File: config.mk
export PLATFORM = asap7
export DESIGN_NAME = rs_issue_scheduler
export DESIGN_NICKNAME = d
export VERILOG_FILES = /design/src/rtl/rs_issue_scheduler_pkg.sv /design/src/rtl/rs_issue_scheduler_picker.sv /design/src/rtl/rs_issue_scheduler.sv
export SDC_FILE = /design/constraint.sdc
export NUM_CORES = 1
export LEC_CHECK = 0
export BUFFER_PORTS_ARGS = -buffer_cell BUFx2_ASAP7_75t_R
export CORE_AREA = 1 1 13.5 13.7
export CORNER = WC
export CTS_CLUSTER_DIAMETER = 10
export DETAILED_ROUTE_END_ITERATION = 6
export DIE_AREA = 0 0 14.5 14.7
export GPL_TIMING_DRIVEN = 1
export MAX_ROUTING_LAYER = M5
export PLACE_DENSITY = 0.88
export SLEW_MARGIN = 20
export SYNTH_ARGS = -nofsm -noshare
export SYNTH_HDL_FRONTEND = slang
export SYNTH_SLANG_ARGS = --single-unit
File: constraint.sdc
# times in ps, capacitances in fF
create_clock -name clk -period 550 [get_ports clk]
set_input_delay 55 -clock clk [delete_from_list [all_inputs] [get_ports clk]]
set_output_delay 55 -clock clk [all_outputs]
set_load 2 [all_outputs]
File: src/rtl/rs_issue_scheduler_pkg.sv
// ============================================================================
// Module   : rv32i_types (package)
// Purpose  : Shared scheduler types: lane enumeration and RS sizing constants.
// Revision : 1.0 - initial release
// ============================================================================
`default_nettype none

package rv32i_types;

  // Execution lane selector; also used as the lane index inside the scheduler.
  typedef enum logic {
    lane_alu = 1'b0,
    lane_cmp = 1'b1
  } sched_lane_e;

  // Default number of reservation-station entries tracked by the scheduler.
  localparam int RS_SIZE = 8;

  // Number of execution lanes fed by the scheduler.
  localparam int SCHED_LANES = 2;

endpackage : rv32i_types

`default_nettype wire

File: src/rtl/rs_issue_scheduler_picker.sv
// ============================================================================
// Module   : oldest_picker
// Purpose  : Combinational age-matrix select. Returns the candidate that no
//            other candidate is older than; falls back to the lowest-index
//            candidate if the matrix is inconsistent.
// Revision : 1.0 - initial release
// ============================================================================
`default_nettype none

module oldest_picker
  import rv32i_types::*;
#(
  parameter int SIZE  = RS_SIZE,
  parameter int IDX_W = $clog2(SIZE)
) (
  input  logic [SIZE-1:0]            cand,
  input  logic [SIZE-1:0][SIZE-1:0]  older,
  output logic                       any,
  output logic [IDX_W-1:0]           idx
);

  logic [SIZE-1:0] win;
  logic [SIZE-1:0] pool;

  // An entry wins when it is a candidate and no other candidate is older.
  always_comb begin
    win = '0;
    for (int i = 0; i < SIZE; i++) begin
      win[i] = cand[i];
      for (int j = 0; j < SIZE; j++) begin
        if (cand[j] && older[j][i]) begin
          win[i] = 1'b0;
        end
      end
    end
  end

  // Encode the lowest-index winner; a corrupted matrix can leave no winner,
  // in which case the lowest-index candidate is used instead.
  always_comb begin
    pool = (|win) ? win : cand;
    idx  = '0;
    for (int i = SIZE - 1; i >= 0; i--) begin
      if (pool[i]) begin
        idx = IDX_W'(i);
      end
    end
  end

  assign any = |cand;

endmodule : oldest_picker

`default_nettype wire

File: src/rtl/rs_issue_scheduler.sv
// ============================================================================
// Module   : rs_issue_scheduler
// Purpose  : Oldest-first issue scheduler feeding one ALU lane and one CMP
//            lane from the reservation-station array. Keeps an age matrix of
//            RS allocations, offers the oldest ready entry per lane through a
//            registered valid/ready handshake and marks accepted entries as
//            in-flight until the RS frees the slot.
// Options  : SCHED_PERF_EN - adds perf_issued / perf_alu_stall /
//            perf_cmp_stall event counters (cleared by rst only).
// Revision : 1.0 - initial release
// ============================================================================
`default_nettype none

module rs_issue_scheduler
  import rv32i_types::*;
#(
  parameter int SIZE  = RS_SIZE,
  parameter int IDX_W = $clog2(SIZE)
) (
  input  logic              clk,
  input  logic              rst,
  input  logic              flush,
  input  logic              alloc,
  input  logic [IDX_W-1:0]  alloc_idx,
  input  logic [SIZE-1:0]   entry_valid,
  input  logic [SIZE-1:0]   entry_ready,
  input  logic [SIZE-1:0]   entry_cmp,
  output logic              alu_issue_valid,
  output logic [IDX_W-1:0]  alu_issue_idx,
  input  logic              alu_issue_ready,
  output logic              cmp_issue_valid,
  output logic [IDX_W-1:0]  cmp_issue_idx,
  input  logic              cmp_issue_ready,
  output logic [SIZE-1:0]   inflight
`ifdef SCHED_PERF_EN
  ,
  output logic [31:0]       perf_issued,
  output logic [31:0]       perf_alu_stall,
  output logic [31:0]       perf_cmp_stall
`endif
);

  localparam logic [0:0] ST_IDLE  = 1'b0;
  localparam logic [0:0] ST_OFFER = 1'b1;

  // older[i][j] = 1 when entry i was allocated before entry j.
  logic [SIZE-1:0][SIZE-1:0]         older;
  logic [SIZE-1:0][SIZE-1:0]         older_nxt;
  logic [SIZE-1:0]                   inflight_nxt;

  // Per-lane views, indexed by sched_lane_e (bit 0 = ALU, bit 1 = CMP).
  logic [SCHED_LANES-1:0]            lane_ready;
  logic [SCHED_LANES-1:0]            lane_valid;
  logic [SCHED_LANES-1:0]            lane_accept;
  logic [SCHED_LANES-1:0][IDX_W-1:0] lane_idx;

  assign lane_ready = {cmp_issue_ready, alu_issue_ready};

  // A new allocation is younger than every currently valid entry and older
  // than nothing; its row is cleared and its column marks the live entries.
  always_comb begin
    older_nxt = older;
    if (alloc) begin
      for (int j = 0; j < SIZE; j++) begin
        older_nxt[j][alloc_idx] = entry_valid[j] && (j != int'(alloc_idx));
        older_nxt[alloc_idx][j] = 1'b0;
      end
    end
  end

  // Age matrix register; reset and flush wipe all age history.
  always_ff @(posedge clk) begin
    if (rst || flush) begin
      older <= '0;
    end else begin
      older <= older_nxt;
    end
  end

  // In-flight bits drop when the RS frees a slot, are set on a lane accept,
  // and a reallocation of a slot always starts it out of flight.
  always_comb begin
    inflight_nxt = inflight & entry_valid;
    for (int l = 0; l < SCHED_LANES; l++) begin
      if (lane_accept[l]) begin
        inflight_nxt[lane_idx[l]] = 1'b1;
      end
    end
    if (alloc) begin
      inflight_nxt[alloc_idx] = 1'b0;
    end
  end

  // In-flight register; a flush discards any accept in the same cycle.
  always_ff @(posedge clk) begin
    if (rst || flush) begin
      inflight <= '0;
    end else begin
      inflight <= inflight_nxt;
    end
  end

  for (genvar g = 0; g < SCHED_LANES; g++) begin : g_lane
    logic [0:0]       state;
    logic [IDX_W-1:0] idx_q;
    logic [SIZE-1:0]  lane_sel;
    logic [SIZE-1:0]  held;
    logic [SIZE-1:0]  cand;
    logic             pick_any;
    logic [IDX_W-1:0] pick_idx;

    // entry_cmp partitions the RS between the two lanes.
    assign lane_sel = (g == int'(lane_cmp)) ? entry_cmp : ~entry_cmp;

    // The entry currently on offer must not be picked a second time.
    always_comb begin
      held = '0;
      if (state == ST_OFFER) begin
        held[idx_q] = 1'b1;
      end
    end

    assign cand = entry_valid & entry_ready & ~inflight & lane_sel & ~held;

    oldest_picker #(
      .SIZE  (SIZE),
      .IDX_W (IDX_W)
    ) u_picker (
      .cand  (cand),
      .older (older),
      .any   (pick_any),
      .idx   (pick_idx)
    );

    // An accept only counts while the offered entry is still live in the RS.
    assign lane_accept[g] = (state == ST_OFFER) && entry_valid[idx_q] && lane_ready[g];
    assign lane_valid[g]  = (state == ST_OFFER);
    assign lane_idx[g]    = idx_q;

    // Lane offer state machine: hold the offer until accepted or withdrawn,
    // and chain straight into the next pick on an accept.
    always_ff @(posedge clk) begin
      if (rst || flush) begin
        state <= ST_IDLE;
        idx_q <= '0;
      end else begin
        case (state)
          ST_IDLE: begin
            if (pick_any) begin
              state <= ST_OFFER;
              idx_q <= pick_idx;
            end
          end
          ST_OFFER: begin
            if (!entry_valid[idx_q]) begin
              state <= ST_IDLE;
            end else if (lane_ready[g]) begin
              if (pick_any) begin
                idx_q <= pick_idx;
              end else begin
                state <= ST_IDLE;
              end
            end
          end
          default: begin
            state <= ST_IDLE;
          end
        endcase
      end
    end
  end : g_lane

  assign alu_issue_valid = lane_valid[int'(lane_alu)];
  assign alu_issue_idx   = lane_idx[int'(lane_alu)];
  assign cmp_issue_valid = lane_valid[int'(lane_cmp)];
  assign cmp_issue_idx   = lane_idx[int'(lane_cmp)];

`ifdef SCHED_PERF_EN
  // Event counters survive flush and wrap naturally at 2^32.
  always_ff @(posedge clk) begin
    if (rst) begin
      perf_issued    <= '0;
      perf_alu_stall <= '0;
      perf_cmp_stall <= '0;
    end else begin
      if (!flush) begin
        perf_issued <= perf_issued + 32'(lane_accept[int'(lane_alu)])
                                   + 32'(lane_accept[int'(lane_cmp)]);
      end
      if (lane_valid[int'(lane_alu)] && !lane_ready[int'(lane_alu)]) begin
        perf_alu_stall <= perf_alu_stall + 32'd1;
      end
      if (lane_valid[int'(lane_cmp)] && !lane_ready[int'(lane_cmp)]) begin
        perf_cmp_stall <= perf_cmp_stall + 32'd1;
      end
    end
  end
`endif

endmodule : rs_issue_scheduler

`default_nettype wire
==> impl_metrics.json, run 1 <==
{
  "yosys.area_share.adder_pct": 0,
  "wirelength_um": 2555,
  "drive_above_1_share_pct": 47.47,
  "initial_core_util_pct": 54.43,
  "area_growth_pct": 17.41,
  "hold_depth": 3,
  "htree_levels": 3,
  "holdBufCountCts": 0,
  "cts_tree": "done",
  "syn-cell-area_sq_um": 84.33,
  "ys.flop_type": "DFFHQNx1",
  "syn_inst": 717,
  "tns_ps": -262.9,
  "cts.path.max_buffers": 2,
  "fin_skew_ps": 6.082,
  "tightestPinTransition_ps": 220.6,
  "drt-wirelength-per-cell_um": 2.709,
  "rows": 46,
  "avgSynthCellArea_sq_um": 0.1176,
  "crit_fanout": 4,
  "hold_ws_ps": 24.06,
  "final_cell_count_no_fill": 943,
  "nets": 880,
  "status": "finished with violations",
  "dr.pass1.iters": 4,
  "setup_viol": 6,
  "drt-m2-wl_um": 733,
  "synthTopCellsByCount": "81 x INVx1, 80 x DFFHQNx1, 65 x BUFx2",
  "dr_wl_m3_um": 1216,
  "vias_per_cell": 8.645,
  "vias": 8152,
  "remaining_drc_errors": 0,
  "power_density_mw_per_mm2": 3211,
  "slew_headroom_pct": 31.06,
  "synth-warning-count": 1,
  "fillers": 715,
  "synth_comb_area_leader": "compound AO/OA/AOI/OAI gates",
  "io_buffers": 48,
  "cpPeakStageDelay_ps": 94,
  "ios": 49,
  "die_area_sq_um": 213.2,
  "grt_overflow": 0,
  "fin_util_pct": 63.91,
  "final_antenna_net_count": 0,
  "synth_seq_area_share_pct": 27.66,
  "maxCapViolations": 0,
  "grt_max_degree": 22,
  "place.gp.congestion": 0.8980,
  "period_share_pct": 109.8,
  "cp_data_required_time_ps": 632,
  "synthSimpleGateAreaFrac_pct": 27.89,
  "synthDistinctLibCells": 40,
  "critPathArrivalTime_ps": 686,
  "rsz0062_at_grt": "true",
  "dpl.cell_count": 915,
  "ys_ff_latch": 80,
  "worstSetupPathType": "flop to flop",
  "multi_input_area_sq_um": 52.50,
  "synth_compound_area_share_pct": 32.87,
  "route.m4.wl_um": 488,
  "hold_viol_final": 0,
  "yosysMostFrequentCell": "INVx1",
  "synth.top_cell.area_share_pct": 27.66,
  "clk_pin_slew_ps": 39,
  "synth_top_area_cell": "DFFHQNx1",
  "layout_min_cycle_time_ps": 604.0,
  "min-delay-path-class": "input port to flop",
  "fmax_mhz": 1656,
  "cp-end-kind": "flop",
  "report.final.slew_viol_count": 0,
  "numCtsBuffers": 9,
  "n_antenna_cell": 0,
  "irDropWorstVdd_v": 0.001163,
  "synth_xor_area_share_pct": 0.3804,
  "synth_nets": 750,
  "die_w_um": 14.50,
  "cp-start-kind": "flop",
  "cp_slowest_cell": "DFFHQNx1",
  "groute.usage.overall_pct": 18.72,
  "postSynth.asyncResetShare_pct": 0,
  "grt_pass1_wl_um": 3795,
  "cp_cell_sequence": "BUFx3, BUFx3, OR4x1, AO33x2, OR4x1, BUFx3, OAI21x1, OR4x1, BUFx3, OAI22x1, AOI221x1, OA21x2",
  "root_buffer": "BUFx4",
  "grt_pass1_vias": 7060,
  "regArea_sq_um": 23.33,
  "leakage_nw": 1303,
  "drt_iter0_drc": 434,
  "cts.sinks": 80,
  "reg2reg_depth": 12,
  "clk_latency_ps": 97,
  "violations": "setup timing",
  "synth_area_leaders": "DFFHQNx1 28%, OA211x2 7.1%, NAND2x1 5.8%",
  "dieHeight_um": 14.70,
  "place_hpwl_um": 2006,
  "core_sq_um": 154.9,
  "fin_ws_ps": -53.98,
  "cpMostUsedCell": "BUFx3"
}
-- cell usage in the layout, fill, tap and decap left out, types with 7 or more instances in the layout --
| cell | instances |
|---|---|
| BUFx2 | 157 |
| DFFHQNx1 | 80 |
| INVx1 | 74 |
| NAND2x1 | 55 |
| OA211x2 | 51 |
| AND3x1 | 45 |
| AO21x1 | 39 |
| AND2x2 | 34 |
| BUFx3 | 32 |
| OA21x2 | 26 |
| NOR2x1 | 23 |
| AND4x1 | 22 |
| OA33x2 | 22 |
| OR2x2 | 18 |
| OR4x1 | 18 |
| AO221x1 | 17 |
| OR3x1 | 17 |
| AO32x1 | 12 |
| AOI21x1 | 9 |
| BUFx4 | 9 |
| INVx2 | 8 |
| OAI21x1 | 8 |
| AOI211x1 | 7 |
-- per-layer routing --
metal / part of all wire (%) / track usage [%] / vias to the layer above
M1: - / - / 2881
M2: 29 / 30.71 / 4039
M3: 48 / 30.00 / 1074
M4: 19 / 5.044 / 158
M5: 4.6 / 3.875 / 0
M6: 0 / - / 0
M7: 0 / - / -
-- flip-flops by register name, indices dropped and copies added, names as in the netlist --
register and count:
alu_issue_idx 3, alu_issue_valid 1, cmp_issue_idx 3, cmp_issue_valid 1, inflight 8, older 64
-- cells by family after synthesis --
family,after synthesis
simple gates,255
compound gates,223
buf+inv,157
flops,80
xor+xnor,2
-- cell type report --
cell class	instances	area share, %
timing repair buffer	192	14.90
inverter	84	3.887
sequential	80	23.56
multi-input combinational	480	53.03
clock inverter	3	0.2651
tap	92	2.709
clock buffer	12	1.649
-- timing repair --
item / 4_1_cts / 5_1_grt
setup endpoints to repair: 6 / 7
pin swaps: 26 / 23
resized for setup: 13 / 8
setup buffers: 8 / 5
-- worst paths after layout --
| check | startpoint | endpoint | slack (ps) |
|---|---|---|---|
| min reg2reg | older[22]$_SDFFE_PP0P_ | older[22]$_SDFFE_PP0P_ | 104 |
| max reg2reg | alu_issue_idx[0]$_SDFFE_PP0P_ | alu_issue_idx[0]$_SDFFE_PP0P_ | -54 |
| min | flush | older[19]$_SDFFE_PP0P_ | 24 |
| max | alu_issue_idx[0]$_SDFFE_PP0P_ | alu_issue_idx[0]$_SDFFE_PP0P_ | -54 |
-- stage by stage --
stage / setup slack, ps / instance area [sq um] / total power, mW
finish: -53.98 / 99.01 / 0.3180
detailed placement: -46.76 / 95.64 / 0.2231
CTS: -37.83 / 98.37 / 0.3139
floorplan: -60.17 / 85.51 / 0.2026
global route: -63.54 / 99.01 / 0.3237
global placement: -37.15 / 95.64 / 0.2216
-- power by group --
| group | internal [mW] | total (mW) | leakage (nW) | switching (mW) |
|---|---|---|---|---|
| clock network | 0.0469 | 0.0953 | 34.2 | 0.0484 |
| registers | 0.138 | 0.141 | 203 | 0.00254 |
| logic | 0.0380 | 0.0819 | 1070 | 0.0428 |
| total | 0.223 | 0.318 | 1300 | 0.0938 |
-- critical path, delay by kind of cell, from the launching register on --
family | cells | cell delay, ps
and+or+nand+nor | 3 | 188
AOI/OAI and AO/OA | 5 | 160
buffers and inverters | 4 | 146
DFF | 1 | 94
Note: power is estimated with default switching activity, not from simulation.
==> run 2, diff against run 1 <==
--- a/config.mk
+++ b/config.mk
@@ -6,15 +6,17 @@
 export NUM_CORES = 1
 export LEC_CHECK = 0
 export BUFFER_PORTS_ARGS = -buffer_cell BUFx2_ASAP7_75t_R
-export CORE_AREA = 1 1 13.5 13.7
+export CORE_AREA = 1 1 13.9 14.1
 export CORNER = WC
 export CTS_CLUSTER_DIAMETER = 10
 export DETAILED_ROUTE_END_ITERATION = 6
-export DIE_AREA = 0 0 14.5 14.7
+export DIE_AREA = 0 0 14.9 15.1
 export GPL_TIMING_DRIVEN = 1
 export MAX_ROUTING_LAYER = M5
 export PLACE_DENSITY = 0.88
 export SLEW_MARGIN = 20
 export SYNTH_ARGS = -nofsm -noshare
 export SYNTH_HDL_FRONTEND = slang
+export SYNTH_HIERARCHICAL = 1
+export SYNTH_MINIMUM_KEEP_SIZE = 0
 export SYNTH_SLANG_ARGS = --single-unit
==> run 2 against run 1 <==
  * The run still ends with setup timing unresolved
  * Hold slack worse by 9.3 ps
  * Via count up 5.2%
  * First-iteration DRC count down 45%
  * Clock power up 3.3%
  * Die area up 5.6%
  * Utilization up 0.67 points
  * Final cell count up 8.7%
  * Synthesized cell count up 8.4%
  * Wire length up 3.3%
  * Sequential share of layout area down 1.9 points
  * Critical path type unchanged
  * Largest power group unchanged
  * Highest routed layer unchanged
==> impl_metrics.json, run 2 <==
{
  "synth_seq_area_share_pct": 25.73,
  "worstSetupPathType": "flop to flop",
  "remaining_drc_errors": 0,
  "core_sq_um": 166.6,
  "layout_min_cycle_time_ps": 751.7,
  "nets": 959,
  "synthTopCellsByCount": "123 x INVx1, 80 x DFFHQNx1, 62 x BUFx2",
  "hold_viol_final": 0,
  "place.gp.congestion": 0.7575,
  "hold_depth": 3,
  "syn-cell-area_sq_um": 90.66,
  "crit-reg2reg-capture": "cmp_issue_idx[0]$_SDFFE_PP0P_",
  "fin_util_pct": 64.58,
  "die_area_sq_um": 225.0,
  "slew_headroom_pct": 25.07,
  "vias": 8574,
  "synthDistinctLibCells": 39,
  "htree_levels": 3,
  "cts.path.max_buffers": 2,
  "ys.flop_type": "DFFHQNx1",
  "status": "finished with violations",
  "period_share_pct": 136.7,
  "reg2reg_slack_ps": -202,
  "highest_layer": "M5",
  "root_buffer": "BUFx4",
  "rows": 48,
  "ios": 49,
  "synth-warning-count": 34,
  "synth.top_cell.area_share_pct": 25.73,
  "syn_inst": 777,
  "cp_cell_sequence": "INVx3, AND2x4, NAND2x1, AND5x2, AO22x1, AOI221x1, AO222x2, OR5x1, AO222x2, AOI21x1, OA211x2, INVx2, OA211x2, AOI211x1",
  "dr.pass1.iters": 4,
  "numCtsBuffers": 9,
  "postSynth.asyncResetShare_pct": 0,
  "cts_tree": "done",
  "reg.largest.list": "older (64), inflight (8)",
  "min_from": "alu_issue_ready",
  "cp_slowest_cell": "DFFHQNx1",
  "drt_iter0_drc": 239,
  "drive_above_1_share_pct": 47.90,
  "drt-m2-wl_um": 754,
  "yosysMostFrequentCell": "INVx1",
  "ys_ff_latch": 80,
  "synth_area_leaders": "DFFHQNx1 26%, INVx1 5.9%, OA211x2 5.8%",
  "vias_per_cell": 8.365,
  "regMostFlops": "older",
  "fin_ws_ps": -201.7,
  "avgSynthCellArea_sq_um": 0.1167,
  "cp-end-kind": "flop",
  "wirelength_um": 2639,
  "report.final.slew_viol_count": 0,
  "design_power_total_mw": 0.3320,
  "critPathArrivalTime_ps": 823,
  "final_common_cell": "BUFx2",
  "tightestPinTransition_ps": 239.8,
  "synth_top_area_cell": "DFFHQNx1",
  "layout_common_cells": "190 x BUFx2, 117 x INVx1, 80 x DFFHQNx1",
  "n_antenna_cell": 0,
  "reg2reg_depth": 14,
  "clk_pin_slew_ps": 37,
  "setup_viol": 6,
  "cp_data_required_time_ps": 621,
  "route.m4.wl_um": 462,
  "cp-start-kind": "flop",
  "drt-wirelength-per-cell_um": 2.575,
  "io_buffers": 48,
  "groute.usage.overall_pct": 17.80,
  "leakage_nw": 1453,
  "crit_fanout": 6,
  "largest_reg_flops": 64,
  "rsz0062_at_grt": "true",
  "area_growth_pct": 18.66,
  "grt_pass1_wl_um": 3879,
  "irDropWorstVdd_v": 0.001400,
  "initial_core_util_pct": 54.43,
  "grt_max_degree": 31,
  "fillers": 682,
  "dieHeight_um": 15.10,
  "violations": "setup timing",
  "place_hpwl_um": 2005,
  "clk_latency_ps": 98,
  "cts.sinks": 80,
  "final_antenna_net_count": 0,
  "fmax_mhz": 1330,
  "holdPathEnd": "alu_issue_valid$_SDFF_PP0_",
  "grt_pass1_vias": 7525,
  "maxCapViolations": 0,
  "reg2reg_from": "cmp_issue_valid$_SDFF_PP0_",
  "holdBufCountCts": 0,
  "cpPeakStageDelay_ps": 114,
  "cp_top_family": "compound AO/OA/AOI/OAI gates",
  "dr_wl_m3_um": 1283,
  "fin_skew_ps": 6.392,
  "power_density_mw_per_mm2": 3087,
  "path_buf_inv": 2,
  "synth_nets": 810,
  "grt_overflow": 0,
  "die_w_um": 14.90,
  "min-delay-path-class": "input port to flop"
}
## run 2: cell types whose count changed in the layout (fill, tap and decap cells not counted), moves of 9 or more
cell and change:
OA33x2 -22, OR4x1 -9, NAND2x1 -9, BUFx3 -18, AO22x1 +21, OR4x2 +12
AND3x1 -18, INVx1 +43, AO221x2 +10, BUFx6f +15, BUFx2 +33
## run 2: worst register-to-register path, stage by stage, from the launching register on
cell	delay, ps
DFFHQNx1	114
INVx3	24
AND2x4	41
NAND2x1	30
AND5x2	73
AO22x1	51
AOI221x1	31
AO222x2	74
OR5x1	71
AO222x2	66
AOI21x1	19
OA211x2	42
INVx2	12
OA211x2	56
AOI211x1	23
## run 2: per-layer routing
| metal | vias to the layer above | track usage [%] |
|---|---|---|
| M7 | - | - |
| M6 | 0 | - |
| M5 | 0 | 5.308 |
| M4 | 127 | 4.175 |
| M3 | 964 | 28.43 |
| M2 | 4404 | 28.54 |
| M1 | 3079 | - |
## run 2: cells by family (layout without fill, tap and decap cells)
logic type	after synthesis	in the layout	synth area share (%)
compound gates	247	247	34.71
simple gates	236	236	24.32
buf+inv	213	365	15.07
flops	80	80	25.73
xor+xnor	1	1	0.1769
## run 2: how the worst max path moves through the flow
stage	from	endpoint	slack, ps	cells past startpoint
6_report	cmp_issue_valid$_SDFF_PP0_	cmp_issue_idx[0]$_SDFFE_PP0P_	-202	14
5_1_grt	cmp_issue_valid$_SDFF_PP0_	cmp_issue_idx[0]$_SDFFE_PP0P_	-204	15
4_1_cts	cmp_issue_valid$_SDFF_PP0_	cmp_issue_idx[0]$_SDFFE_PP0P_	-184	14
3_5_place_dp	cmp_issue_idx[0]$_SDFFE_PP0P_	cmp_issue_idx[0]$_SDFFE_PP0P_	-189	14
3_3_place_gp	cmp_issue_valid$_SDFF_PP0_	cmp_issue_idx[0]$_SDFFE_PP0P_	-184	15
2_1_floorplan	cmp_issue_idx[2]$_SDFFE_PP0P_	cmp_issue_idx[0]$_SDFFE_PP0P_	-178	16
## run 2: timing repair
action,4_1_cts,5_1_grt
cloned,0,2
setup endpoints to repair,7,7
pin swaps,11,16
hold endpoints to repair,0,0
setup buffers,8,8
gates resized for setup,19,8
## run 2: layout make-up
type                       instances  area, sq um  share of cell area (%)
clock inverter                     1      0.07290                 0.06777
sequential                        80        23.33                   21.69
inverter                         128        5.774                   5.367
tap                               96        2.799                   2.602
timing repair buffer             223        17.89                   16.63
clock buffer                      13        1.837                   1.708
multi-input combinational        484        55.87                   51.94
## run 2: where the power goes
part           internal, mW  leakage, nW  switching [mW]
Sequential            0.138          203         0.00219
Combinational        0.0442         1210          0.0475
Clock                0.0511         35.2          0.0473
## run 2: metrics by stage
step                hold WS [ps]  cells  worst slack, ps  instance area [sq um]  setup TNS [ps]
CTS                        15.15   1015           -183.6                  106.6           -1022
global route               11.16   1025           -204.4                  107.6           -1167
floorplan                  78.28    777           -178.4                  92.90          -951.8
global placement           81.35    993           -184.4                  103.3           -1024
detailed placement         82.15    993           -188.5                  103.3           -1053
finish                     14.78   1025           -201.7                  107.6           -1094
==> run 3, diff against run 2 <==
--- a/config.mk
+++ b/config.mk
@@ -6,14 +6,14 @@
 export NUM_CORES = 1
 export LEC_CHECK = 0
 export BUFFER_PORTS_ARGS = -buffer_cell BUFx2_ASAP7_75t_R
-export CORE_AREA = 1 1 13.9 14.1
+export CORE_AREA = 1 1 13.2 13.4
 export CORNER = WC
 export CTS_CLUSTER_DIAMETER = 10
 export DETAILED_ROUTE_END_ITERATION = 6
-export DIE_AREA = 0 0 14.9 15.1
+export DIE_AREA = 0 0 14.2 14.4
 export GPL_TIMING_DRIVEN = 1
 export MAX_ROUTING_LAYER = M5
-export PLACE_DENSITY = 0.88
+export PLACE_DENSITY = 0.93
 export SLEW_MARGIN = 20
 export SYNTH_ARGS = -nofsm -noshare
 export SYNTH_HDL_FRONTEND = slang
==> constraint.sdc (replaced) <==
# times in ps, capacitances in fF
create_clock -name clk -period 740 [get_ports clk]
set_input_delay 74 -clock clk [delete_from_list [all_inputs] [get_ports clk]]
set_output_delay 74 -clock clk [all_outputs]
set_load 5 [all_outputs]
==> run 3 against run 2 <==
  * The run still ends with setup timing unresolved
  * Wire length increased by 15%
  * Power decreased by 24%
  * Final cell count decreased by 5.9%
  * Register-to-register slack improved by 170 ps
  * Die area decreased by 9.1%
  * Critical path type unchanged
  * Largest cell class unchanged
  * Largest power group unchanged
==> impl_metrics.json, run 3 (synthesis gave the netlist of run 2 again) <==
{
  "layout_min_cycle_time_ps": 767.2,
  "holdBufCountCts": 0,
  "clk_latency_ps": 96,
  "grt_pass1_vias": 7585,
  "htree_levels": 3,
  "reg.largest.list": "older (64), inflight (8)",
  "tightestPinTransition_ps": 239.2,
  "regArea_sq_um": 23.33,
  "numCtsBuffers": 9,
  "place.gp.congestion": 0.7825,
  "io_buffers": 48,
  "cts_tree": "done",
  "dr.pass1.iters": 4,
  "tns_ps": -95.08,
  "status": "finished with violations",
  "ios": 49,
  "drive_above_1_share_pct": 44.57,
  "dr_wl_m3_um": 1415,
  "cp-start-kind": "flop",
  "drt-m2-wl_um": 739,
  "final_antenna_net_count": 0,
  "place_hpwl_um": 1908,
  "area_growth_pct": 14.19,
  "fin_ws_ps": -27.19,
  "power_density_mw_per_mm2": 2440,
  "cts.sinks": 80,
  "drt-wirelength-per-cell_um": 3.137,
  "cts.path.max_buffers": 2,
  "maxCapViolations": 0,
  "final_common_cell": "BUFx2",
  "multi_input_area_sq_um": 55.67,
  "hold_viol_final": 0,
  "wirelength_um": 3027,
  "largest_reg_flops": 64,
  "pre_cts_slack_ps": -10.64,
  "drt_iter0_drc": 471,
  "rsz0062_at_grt": "true",
  "fin_area_sq_um": 103.5,
  "period_share_pct": 103.7,
  "crit_fanout": 5,
  "initial_core_util_pct": 61.41,
  "clk_pin_slew_ps": 37,
  "dpl_cell_area_sq_um": 97.86,
  "dpl.cell_count": 927,
  "cp-end-kind": "flop",
  "vias": 8882,
  "grt_pass1_wl_um": 4231,
  "fin_skew_ps": 6.698,
  "regMostFlops": "older",
  "critPathArrivalTime_ps": 842,
  "layout_common_cells": "132 x BUFx2, 120 x INVx1, 80 x DFFHQNx1",
  "fmax_mhz": 1303,
  "grt_overflow": 0,
  "vias_per_cell": 9.204,
  "die_area_sq_um": 204.5,
  "slew_headroom_pct": 25.26,
  "leakage_nw": 1381,
  "dieHeight_um": 14.40,
  "remaining_drc_errors": 0,
  "report.final.slew_viol_count": 0,
  "fillers": 534,
  "groute.usage.overall_pct": 21.77,
  "die_w_um": 14.20,
  "irDropWorstVdd_v": 0.001061,
  "final_cell_count_no_fill": 965,
  "cp_data_required_time_ps": 815,
  "nets": 905,
  "core_sq_um": 147.6,
  "min-delay-path-class": "input port to flop",
  "n_antenna_cell": 0,
  "root_buffer": "BUFx4",
  "rows": 45,
  "worstSetupPathType": "flop to flop",
  "hold_ws_ps": 35.71,
  "violations": "setup timing",
  "route.m4.wl_um": 630,
  "setup_viol": 6,
  "grt_max_degree": 32
}
run 3: cell types whose count changed in the layout (fill, tap and decap cells not counted), sizes merged:
| cell | change |
|---|---|
| BUF | -53 |
| INV | -1 |
run 3: worst max-delay path: stages, from the launching register on:
cell	delay (ps)
DFFHQNx1	117
BUFx3	47
INVx3	12
AND2x4	34
NAND2x2	18
AND5x2	80
AO22x2	45
AOI221x1	30
AO222x2	75
OR5x1	72
AO222x2	68
AOI21x1	20
OA211x2	41
INVx1	11
OA211x2	52
AOI211x1	22
run 3: final cells by class:
type	count	share of cell area, %
Sequential cell	80	22.54
Clock buffer	14	2.014
Inverter	128	5.563
Tap cell	90	2.535
Multi-Input combinational cell	484	53.77
Timing Repair Buffer	169	13.58
run 3: metal layers:
| layer | vias up | part of all wire, % | GRT usage, % |
|---|---|---|---|
| M4 | 294 | 21 | 6.193 |
| M1 | 2971 | - | - |
| M6 | 0 | 0 | - |
| M5 | 0 | 8.0 | 5.767 |
| M7 | - | 0 | - |
| M3 | 1346 | 47 | 34.55 |
| M2 | 4271 | 24 | 34.85 |
run 3: where the power goes:
group | internal (mW) | switching (mW)
clock network | 0.0429 | 0.0348
logic | 0.0313 | 0.0373
registers | 0.103 | 0.00210
run 3: final timing paths:
kind                                      start                             to  slack [ps]  cells past startpoint
setup / recovery  cmp_issue_idx[1]$_SDFFE_PP0P_  cmp_issue_idx[0]$_SDFFE_PP0P_         -27                     15
hold / removal                  cmp_issue_ready     cmp_issue_valid$_SDFF_PP0_          36                      3
setup reg to reg  cmp_issue_idx[1]$_SDFFE_PP0P_  cmp_issue_idx[0]$_SDFFE_PP0P_         -27                     15
hold reg to reg          older[27]$_SDFFE_PP0P_         older[27]$_SDFFE_PP0P_          83                      1
run 3: stage by stage:
| stage | power (mW) | utilization [%] |
|---|---|---|
| floorplan | 0.1605 | - |
| CTS | 0.2450 | 68.89 |
| global placement | 0.1708 | 66.29 |
| global route | 0.2550 | 70.12 |
| finish | 0.2526 | 70.12 |
| detailed placement | 0.1716 | 66.29 |
run 3: what timing repair did:
item	4_1_cts	5_1_grt
resized for setup	17	21
gates cloned	1	0
setup endpoints to repair	5	6
pin swaps	9	32
setup buffers	9	14
